$ cat src/rtl/light_package.sv
// rtl/light_package.sv - phase and scheduler FSM state types shared by traffic_phase_scheduler
package light_package;

    typedef enum logic [1:0] {
        PH_EW_STR  = 2'd0,
        PH_EW_LEFT = 2'd1,
        PH_NS      = 2'd2,
        PH_PED     = 2'd3
    } phase_t;

    typedef enum logic [1:0] {
        S_IDLE  = 2'd0,
        S_OFFER = 2'd1,
        S_HOLD  = 2'd2
    } tps_state_t;

    localparam int NUM_PHASES = 4;

endpackage

$ cat src/rtl/tps_rr_select.sv
// rtl/tps_rr_select.sv - combinational phase pick: lowest starved index, else round-robin after rr_ptr
import light_package::*;

module tps_rr_select (
    input  logic [3:0] req,
    input  logic [3:0] starved,
    input  logic [1:0] rr_ptr,
    output logic [1:0] sel,
    output logic       any
);

    always_comb begin
        sel = PH_EW_STR;
        any = |req;
        if (|starved) begin
            for (int i = NUM_PHASES - 1; i >= 0; i--) begin
                if (starved[i]) sel = 2'(i);
            end
        end else begin
            // Walk backwards so the candidate nearest rr_ptr+1 is written last and wins.
            for (int k = NUM_PHASES; k >= 1; k--) begin
                if (req[2'(int'(rr_ptr) + k)]) sel = 2'(int'(rr_ptr) + k);
            end
        end
    end

endmodule

$ cat src/rtl/traffic_phase_scheduler.sv
// rtl/traffic_phase_scheduler.sv - request latch, aging and grant FSM; TPS_EMERG_PREEMPT_EN adds emergency preemption
import light_package::*;

module traffic_phase_scheduler #(
    parameter int AGE_MAX = 20,
    parameter int AGE_W   = 5
) (
    input  logic       clk,
    input  logic       reset,
    input  logic       ew_str_sensor,
    input  logic       ew_left_sensor,
    input  logic       ns_sensor,
    input  logic       ped_button,
    output logic       grant_valid,
    output logic [1:0] grant_phase,
    input  logic       grant_ready,
    input  logic       phase_done,
    output logic [3:0] pending,
    output logic       starve
`ifdef TPS_EMERG_PREEMPT_EN
    ,
    input  logic       emerg_req,
    input  logic [1:0] emerg_phase,
    output logic       preempt
`endif
);

    tps_state_t       state;
    logic [3:0]       req;
    logic [AGE_W-1:0] age [NUM_PHASES];
    logic [3:0]       starved;
    logic [3:0]       sens;
    logic [1:0]       rr_ptr;
    logic [1:0]       rr_sel;
    logic             rr_any;
    logic [1:0]       sel;
    logic             sel_any;
    logic             hs;

    assign sens    = {ped_button, ns_sensor, ew_left_sensor, ew_str_sensor};
    assign hs      = grant_valid && grant_ready;
    assign pending = req;
    assign starve  = |starved;

    always_comb begin
        starved = '0;
        for (int i = 0; i < NUM_PHASES; i++) begin
            starved[i] = (age[i] == AGE_W'(AGE_MAX));
        end
    end

    tps_rr_select u_select (
        .req     (req),
        .starved (starved),
        .rr_ptr  (rr_ptr),
        .sel     (rr_sel),
        .any     (rr_any)
    );

`ifdef TPS_EMERG_PREEMPT_EN
    logic emerg_grant;
    assign sel     = emerg_req ? emerg_phase : rr_sel;
    assign sel_any = rr_any || emerg_req;
`else
    assign sel     = rr_sel;
    assign sel_any = rr_any;
`endif

    // The served phase's clear takes priority over a sensor still high on the same edge.
    always_ff @(posedge clk or posedge reset) begin
        if (reset) begin
            req <= '0;
            for (int i = 0; i < NUM_PHASES; i++) age[i] <= '0;
        end else begin
            for (int i = 0; i < NUM_PHASES; i++) begin
                if (hs && grant_phase == 2'(i)) begin
                    req[i] <= 1'b0;
                    age[i] <= '0;
                end else begin
                    req[i] <= req[i] | sens[i];
                    if (!req[i])
                        age[i] <= '0;
                    else if (!starved[i])
                        age[i] <= age[i] + AGE_W'(1);
                end
            end
        end
    end

    always_ff @(posedge clk or posedge reset) begin
        if (reset) begin
            state       <= S_IDLE;
            grant_valid <= 1'b0;
            grant_phase <= PH_EW_STR;
            rr_ptr      <= PH_PED;
`ifdef TPS_EMERG_PREEMPT_EN
            emerg_grant <= 1'b0;
            preempt     <= 1'b0;
`endif
        end else begin
            case (state)
                S_IDLE: begin
                    if (sel_any) begin
                        state       <= S_OFFER;
                        grant_valid <= 1'b1;
                        grant_phase <= sel;
`ifdef TPS_EMERG_PREEMPT_EN
                        emerg_grant <= emerg_req;
`endif
                    end
                end
                S_OFFER: begin
                    if (grant_ready) begin
                        state       <= S_HOLD;
                        grant_valid <= 1'b0;
`ifdef TPS_EMERG_PREEMPT_EN
                        if (!emerg_grant) rr_ptr <= grant_phase;
                    end else if (emerg_req) begin
                        grant_phase <= emerg_phase;
                        emerg_grant <= 1'b1;
`else
                        rr_ptr      <= grant_phase;
`endif
                    end
                end
                S_HOLD: begin
                    if (phase_done) begin
                        if (sel_any) begin
                            state       <= S_OFFER;
                            grant_valid <= 1'b1;
                            grant_phase <= sel;
`ifdef TPS_EMERG_PREEMPT_EN
                            emerg_grant <= emerg_req;
`endif
                        end else begin
                            state <= S_IDLE;
                        end
                    end
                end
                default: begin
                    state       <= S_IDLE;
                    grant_valid <= 1'b0;
                end
            endcase
`ifdef TPS_EMERG_PREEMPT_EN
            preempt <= (state == S_HOLD) && emerg_req && (emerg_phase != grant_phase);
`endif
        end
    end

endmodule
$ cat config.mk
export PLATFORM = ihp-sg13g2
export DESIGN_NAME = traffic_phase_scheduler
export DESIGN_NICKNAME = d
export VERILOG_FILES = /design/src/rtl/light_package.sv /design/src/rtl/tps_rr_select.sv /design/src/rtl/traffic_phase_scheduler.sv
export SDC_FILE = /design/constraint.sdc
export NUM_CORES = 1
export LEC_CHECK = 0
export BUFFER_PORTS_ARGS = -buffer_cell sg13g2_buf_2
export CORE_ASPECT_RATIO = 0.7
export CORE_MARGIN = 18
export CORE_UTILIZATION = 35
export CTS_CLUSTER_DIAMETER = 150
export DETAILED_ROUTE_END_ITERATION = 10
export PLACE_DENSITY = 0.59
export SETUP_SLACK_MARGIN = 0.02
export SLEW_MARGIN = 25
export SYNTH_ARGS = -nofsm -noshare
export SYNTH_HDL_FRONTEND = slang
export SYNTH_SLANG_ARGS = --single-unit
$ cat constraint.sdc
create_clock -name clk -period 1.7 [get_ports clk]
set_input_delay 0.085 -clock clk [delete_from_list [all_inputs] [get_ports clk]]
set_output_delay 0.085 -clock clk [all_outputs]
set_load 0.01 [all_outputs]
==> reports/metrics.yaml, run 1 <==
status:
  status: "complete, no violations"
setup_path:
  worstPathMaxFanout: 6
  setup.worst_path.class: "reg -> out"
  crit_arrival_ns: 1.03
  slowest_delay_ns: 0.29
  critPathCaptureType: "output pin"
  crit_chain: "nor4_1 > nor2_1 > nand2_1 > buf_2"
  cp_slowest_cell: "nor4_1"
  start_kind: "flop"
  cp.required_ns: 1.62
sta:
  period_needed_ns: 1.12
  finalCritPeriodShare_pct: 65.8
  drv_fanout: 0
  rsz0062_at_grt: "false"
  worst_clock_skew_ns: 0.00328
  tightestPinTransition_ns: 0.280
  finalSetupViolations: 0
  timing.slew.headroom_pct: 88.8
  finalMaxSlewViolations: 0
  fmax_mhz: 893
  hold_violations: 0
  fin_tns_setup_ns: 0
placed_design:
  io_buffers: 15
  hpwlAfterDp_um: 3320
  gp_congestion: 0.472
  placed_area_um2: 2860
die:
  die_area_um2: 15400
  die_h_um: 109
  tap_cells: 0
  num_io_pins: 16
  die_x_um: 141
  initial_core_util_pct: 35.9
  coreArea_um2: 7480
  num_rows: 19
power_and_ir_drop:
  power_density_nw_per_um2: 878
  ir_drop_v: 0.00459
  p_leak_nw: 291
  p_total_w: 0.00263
clock_tree:
  cts_made_buffers: 9
  clockRootBuffer: "buf_4"
  cts_tree: "done"
  clkLatencyLatePin_ns: 0.22
  ctsResizeCount: 0
  cts_setup_buffers: 0
  cts_sinks: 31
  h-tree-depth: 3
  clock_path_buffers: 2
  cts_hold_buf: 0
  clk_pin_slew_ns: 0.04
synthesis:
  syn_inst: 150
  syn-num-nets: 158
  seq_area_frac_synth_pct: 56.5
  syn_area_per_cell_um2: 17.9
  yosysWarnings: 1
  synthesis.area_um2: 2690
  synth.distinct_cells: 27
  synth_seq_cells: 31
job:
  cap_violations: 0
cells_and_area:
  finalInstanceArea_um2: 3000
  drive_gt1_share_pct: 16.7
  fin_util_pct: 40.0
  nNetsFinal: 189
  n_antenna_cell: 0
  seqCellArea_um2: 1520
  multi_input_area_um2: 1130
  fillers: 470
  area_growth_pct: 11.5
  final_cell_mix: "dfrbpq_1, nor2_1, nand2_1"
  layout_commonest_cell: "dfrbpq_1"
route:
  totalWireLength_um: 4450
  drt_iter0_drc: 85
  ant_nets: 0
  drc: 0
  wl_per_cell_um: 24.7
  dr.pass1.iters: 4
  vias: 1140
  via_per_inst: 6.33
grt:
  overflow: 0
  grt_pass1_wl_um: 7410
  track_usage_pct: 4.43
  antenna_found_initial: 0
  grt_pass1_vias: 1197
  grt_max_degree: 9
worst_hold_path:
  hp-class: "in -> reg"
==> cell usage after synthesis, drive strengths merged <==
| library cell | number | share of area [%] |
|---|---|---|
| a21oi | 2 | 0.68 |
| nand3b | 1 | 0.47 |
| dfrbpq | 31 | 57 |
| nor2 | 23 | 6.2 |
| and2 | 1 | 0.34 |
| nor2b | 3 | 1.0 |
| nand2 | 18 | 5.0 |
| xnor2 | 6 | 3.2 |
| or3 | 1 | 0.54 |
| mux2 | 1 | 0.68 |
| nor3 | 6 | 2.3 |
| xor2 | 10 | 5.4 |
| and3 | 1 | 0.47 |
| a22oi | 2 | 0.81 |
| a221oi | 1 | 0.54 |
| o21ai | 10 | 3.4 |
| nand2b | 5 | 1.7 |
| inv | 7 | 1.4 |
| nand4 | 6 | 2.4 |
| and4 | 1 | 0.54 |
| or2 | 3 | 1.0 |
| nand3 | 6 | 2.0 |
| a21o | 1 | 0.47 |
| nor4 | 4 | 2.8 |
==> layout make-up <==
| class | count | area share, % |
|---|---|---|
| multi-input combinational | 112 | 37.7 |
| clock buffer | 9 | 4.36 |
| sequential | 31 | 50.7 |
| timing repair buffer | 20 | 5.75 |
| clock inverter | 1 | 0.182 |
| inverter | 7 | 1.27 |
==> routing by layer <==
layer | GRT usage (%) | wire length, µm
Metal2 | 10.9 | 2370
Metal3 | 7.23 | 2010
Metal4 | 0 | 65
Metal5 | 0 | 0
==> per-stage QoR <==
step                worst slack, ns  cells  hold slack, ns
CTS                           0.571    180          0.0432
detailed placement            0.766    170           0.275
finish                        0.581    180          0.0484
floorplan                     0.847    150           0.166
global route                  0.444    180          0.0252
global placement              0.788    170           0.277
==> state kept, by name, indices dropped and copies added (netlist names) <==
name / count
age: 20
pending: 4
grant_phase: 2
rr_ptr: 2
state: 2
grant_valid: 1
==> worst max-delay path: cells and delay by family, from the launching register on <==
kind          cells  cell delay [ns]
flops             1             0.23
buf+inv           1             0.09
simple gates      3             0.49
==> worst paths after layout <==
check / to / slack, ns / cells past startpoint / startpoint
setup reg to reg: grant_phase[0] / 0.75 / 5 / age[6]
setup / recovery: starve / 0.58 / 4 / age[10]
hold / removal: pending[2] / 0.05 / 3 / ns_sensor
max in group asynchronous: rr_ptr[0] / 1.07 / 4 / reset
min in group asynchronous: age[13] / 0.19 / 2 / reset
hold reg to reg: pending[2] / 0.29 / 1 / grant_phase[1]
==> power by group <==
part           internal, W  switching, W
Sequential         0.00140      0.000240
Combinational     0.000311      0.000310
Clock             0.000195      0.000168
Total              0.00191      0.000718
==> kinds of logic (layout without fill, tap and decap cells) <==
family / Yosys count / in the layout / synth area share [%]
DFF: 31 / 31 / 56.5
AOI/OAI and AO/OA: 16 / 16 / 5.87
muxes: 1 / 1 / 0.675
xor gates and xnor gates: 16 / 16 / 8.64
and+or+nand+nor: 79 / 79 / 26.9
buffers and inverters: 7 / 37 / 1.42
Note: power is estimated with default switching activity, not from simulation.
==> inputs of run 2 (changes only) <==
Settings changed: PLACE_DENSITY 0.59 to 0.61.
Clock period 1.7 ns to 1.01 ns, I/O delays scaled along.
==> reports/metrics.yaml, run 2 (same netlist as run 1, synthesis figures left out) <==
job:
  cap_violations: 0
die:
  num_rows: 19
  num_io_pins: 16
  initial_core_util_pct: 35.9
  die_h_um: 109
  die_x_um: 141
  tap_cells: 0
  coreArea_um2: 7480
  die_area_um2: 15400
route:
  totalWireLength_um: 4710
  via_per_inst: 6.00
  drc: 0
  drt-metal2-wl_um: 2680
  wl_metal3_um: 1900
  ant_nets: 0
  wl_metal4_um: 128
  wl_per_cell_um: 24.1
  drt_iter0_drc: 130
  dr.pass1.iters: 4
  vias: 1170
sta:
  finalCritPeriodShare_pct: 96.5
  finalMaxSlewViolations: 0
  finalSetupViolations: 0
  drv_fanout: 0
  period_needed_ns: 0.975
  timing.slew.headroom_pct: 88.9
  worst_clock_skew_ns: 0.00663
  hold_violations: 0
  tightestPinTransition_ns: 0.278
  rsz0062_at_grt: "true"
  fmax_mhz: 1030
power_and_ir_drop:
  p_total_w: 0.00453
  ir_drop_v: 0.0121
  p_leak_nw: 283
  power_density_nw_per_um2: 1420
placed_design:
  io_buffers: 15
  gp_congestion: 0.524
  placedCellCount: 174
  hpwlAfterDp_um: 3530
clock_tree:
  clk_pin_slew_ns: 0.03
  cts_sinks: 31
  clkLatencyLatePin_ns: 0.22
  clock_path_buffers: 2
  cts_tree: "done"
  h-tree-depth: 3
  clockRootBuffer: "buf_4"
  cts_made_buffers: 9
cells_and_area:
  fillers: 462
  largest_reg_flops: 20
  final_cells: 195
  nNetsFinal: 204
  layout_commonest_cell: "nor2_1"
  n_antenna_cell: 0
  regMostFlops: "age"
  area_growth_pct: 18.4
  final_cell_mix: "nor2_1, dfrbpq_1, buf_2"
  drive_gt1_share_pct: 26.2
  seqCellArea_um2: 1540
  multi_input_area_um2: 1160
worst_hold_path:
  hp-class: "in -> reg"
  whs_path_depth: 3
setup_path:
  worstPathMaxFanout: 5
  crit_arrival_ns: 0.92
  start_kind: "flop"
  cp.required_ns: 0.96
  r2r_slack_ns: 0.06
  critPathCaptureType: "output pin"
  setup.worst_path.class: "reg -> out"
  rr_worst_depth: 6
grt:
  grt_pass1_wl_um: 7960
  grt_pass1_vias: 1260
  grt_max_degree: 9
  overflow: 0
  antenna_found_initial: 0
  track_usage_pct: 4.76
status:
  status: "complete, no violations"
==> run 2: cell count changes in the layout (fill, tap and decap cells not counted), moves of 3 or more <==
cell      previous run  this run
buf_2               15        18
dfrbpq_2             0        12
dfrbpq_1            31        19
nor2_2               0         3
nor2_1              23        20
buf_1                5        15
==> run 2: cell type report <==
class	instances	share of cell area, %
repair buffers	35	9.81
clock inverters	1	0.171
flip-flops and latches	31	48.4
inverters	7	1.20
clock buffers	9	4.10
multi-input cells	112	36.3
==> run 2: worst paths after layout <==
check	startpoint	to
min in group asynchronous	reset	age[19]
max in group asynchronous	reset	rr_ptr[0]
hold / removal	ns_sensor	pending[2]
hold reg to reg	age[5]	age[5]
setup / recovery	age[1]	starve
setup reg to reg	age[1]	grant_phase[1]
==> run 2: per-layer routing <==
metal / track usage (%) / vias up / part of all wire, %
Metal1: - / 626 / -
Metal2: 12.5 / 522 / 57
Metal3: 7.13 / 22 / 40
Metal4: 0 / 0 / 2.7
Metal5: 0 / - / 0
==> run 2: metrics by stage <==
step | setup WS, ns | setup TNS, ns | instance area, µm² | hold WS (ns) | util [%]
after CTS | -0.00412 | -0.00412 | 3090 | 0.0102 | 41.4
final | 0.0352 | 0 | 3180 | 0.0230 | 42.5
after global routing | -0.0135 | -0.0135 | 3180 | 0.0158 | 42.5
after floorplan | 0.157 | 0 | 2690 | 0.132 | -
after global placement | 0.127 | 0 | 2890 | 0.233 | 38.6
after detailed placement | 0.0588 | 0 | 2890 | 0.240 | 38.6
==> run 2: where the power goes <==
part	internal, W	switching (W)	total [W]
Combinational	0.000560	0.000561	0.00112
Sequential	0.00240	0.000395	0.00280
Clock	0.000328	0.000286	0.000614
Total	0.00329	0.00124	0.00453
==> run 2: what timing repair did <==
| action | CTS | global route |
|---|---|---|
| setup endpoints to repair | 1 | 3 |
| endpoints found under the hold margin | 0 | 1 |
| gates resized for setup | 10 | 10 |
| pin swaps | 5 | 5 |
| hold buffers | 0 | 1 |
| setup buffers | 6 | 4 |
==> run 2: worst max-delay path: stages (launching register included) <==
cell and delay, ns:
dfrbpq_2 0.20, nand2b_1 0.11, nor4_2 0.19, nor2_2 0.08, nand2_2 0.05, buf_8 0.07
==> inputs of run 3 (changes only) <==
Settings changed: ABC_AREA set to 1.
==> reports/metrics.yaml, run 3 <==
synthesis:
  synth_top_area_cell: "dfrbpq_1"
  syn_area_per_cell_um2: 14.8
  seq_area_frac_synth_pct: 53.0
  syn-num-nets: 202
  synthesis.area_um2: 2860
  synth_top_area_share_pct: 53.0
  synthTopCellsByCount: "nand2_1, inv_1, dfrbpq_1, nor2_1, nor3_1"
  yosysMostFrequentCell: "nand2_1"
  synth_area_leaders: "dfrbpq_1, nand2_1, nor2_1"
  synth_ff_type: "dfrbpq_1"
  yosysWarnings: 1
  synth_seq_cells: 31
  syn_inst: 194
  synth.distinct_cells: 20
die:
  num_io_pins: 16
  die_x_um: 144
  num_rows: 19
  die_h_um: 112
  coreArea_um2: 7720
  initial_core_util_pct: 37.1
  tap_cells: 0
  die_area_um2: 16100
placed_design:
  gp_congestion: 0.473
  hpwlAfterDp_um: 3550
  placedCellCount: 216
  io_buffers: 15
grt:
  grt_pass1_vias: 1408
  grt_pass1_wl_um: 7920
  track_usage_pct: 4.49
  overflow: 0
  grt_max_degree: 9
  antenna_found_initial: 0
sta:
  worst_clock_skew_ns: 0.00634
  period_needed_ns: 0.925
  fin_tns_setup_ns: 0
  finalMaxSlewViolations: 0
  hold_violations: 0
  fmax_mhz: 1080
  drv_fanout: 0
  finalCritPeriodShare_pct: 91.6
  timing.slew.headroom_pct: 90.9
  tightestPinTransition_ns: 0.227
  rsz0062_at_grt: "true"
  finalSetupViolations: 0
  whs_ns: 0.0462
clock_tree:
  clock_path_buffers: 2
  h-tree-depth: 3
  cts_sinks: 31
  clk_pin_slew_ns: 0.04
  cts_tree: "done"
  clockRootBuffer: "buf_4"
  cts_made_buffers: 9
  clkLatencyLatePin_ns: 0.22
setup_path:
  critPathCaptureType: "flop"
  crit_arrival_ns: 1.03
  setup.worst_path.class: "reg -> reg"
  worstPathMaxFanout: 8
  reg2reg_from: "rr_ptr[0]"
  rr_worst_depth: 7
  r2r_slack_ns: 0.09
  rr_endpoint: "grant_phase[0]"
  start_kind: "flop"
  cp.required_ns: 1.12
cells_and_area:
  area_growth_pct: 15.9
  largest_reg_flops: 20
  final_cells: 232
  regMostFlops: "age"
  fin_util_pct: 43.0
  drive_gt1_share_pct: 24.1
  n_antenna_cell: 0
  layout_commonest_cell: "inv_1"
  final_cell_mix: "inv_1, nand2_1, dfrbpq_1"
  nNetsFinal: 241
job:
  cap_violations: 0
route:
  wl_per_cell_um: 20.0
  ant_nets: 0
  via_per_inst: 5.64
  drc: 0
  vias: 1308
  dr.pass1.iters: 4
  totalWireLength_um: 4650
  drt_iter0_drc: 75
worst_hold_path:
  worstHoldStart: "grant_ready"
  hp-class: "in -> reg"
  whs_path_depth: 3
  holdPathEnd: "state[0]"
power_and_ir_drop:
  ir_drop_v: 0.0132
  p_total_w: 0.00490
  power_density_nw_per_um2: 1480
  p_leak_nw: 290
status:
  status: "complete, no violations"
## run 3: cell count changes in the layout (fill, tap and decap cells not counted), sizes merged, moves of 5 or more
cell | previous run | this run
xor2 | 10 | 1
buf | 43 | 34
nand4 | 6 | 0
inv | 8 | 34
nor3 | 6 | 17
a21oi | 2 | 10
nand2 | 18 | 39
nor2 | 23 | 28
## run 3: metrics by stage
stage,instance area [µm²],setup WS (ns)
5_1_grt,3320,-0.0275
3_5_place_dp,3030,0.0189
2_1_floorplan,2860,0.118
6_report,3320,0.0853
3_3_place_gp,3030,0.0108
4_1_cts,3250,0.0273
## run 3: cell type report
type                    count  area, µm²
clock buffers               9        131
clock inverters             1       5.44
fillers                   482       4400
inverters                  33        185
multi-input cells         129       1160
flip-flops and latches     31       1530
repair buffers             29        305
## run 3: cells by family after synthesis
kind of cell              synth area share [%]
AOI/OAI and AO/OA                         5.76
xor gates and xnor gates                  2.03
buffers and inverters                     8.04
DFF                                       53.0
and+or+nand+nor                           31.2
## run 3: worst max path at each step
stage          slack, ns        endpoint      start  cells past startpoint
3_5_place_dp        0.02  grant_phase[0]  rr_ptr[0]                      7
4_1_cts             0.03          starve     age[5]                      5
6_report            0.09  grant_phase[0]  rr_ptr[0]                      7
2_1_floorplan       0.12  grant_phase[0]  rr_ptr[0]                      8
5_1_grt            -0.03  grant_phase[0]     age[0]                      8
3_3_place_gp        0.01  grant_phase[0]  rr_ptr[0]                      7
## run 3: layer usage
| metal | vias up | GRT usage [%] | wire length (µm) |
|---|---|---|---|
| Metal1 | 711 | - | - |
| Metal2 | 585 | 9.65 | 2120 |
| Metal3 | 12 | 8.44 | 2470 |
| Metal4 | 0 | 0 | 60 |
| Metal5 | - | 0 | 0 |
## run 3: what timing repair did
item                                    in CTS  in global routing
endpoints found under the setup margin       2                  3
hold buffers                                 3                  1
setup buffers                                2                  0
pin swaps                                    2                  3
hold endpoints to repair                     3                  1
gates cloned                                 0                  0
gates resized for setup                      5                 16
## run 3: worst max-delay path: stages, from the launching register on
cell and delay, ns:
dfrbpq_2 0.25, xor2_1 0.17, nand2_1 0.09, nand2_1 0.06
nand2_2 0.06, a21oi_2 0.07, nand2_2 0.05, a21oi_2 0.05
## run 3: power breakdown
part	switching, W	internal, W
combinational	0.000861	0.000675
sequential	0.000297	0.00245
clock	0.000289	0.000328
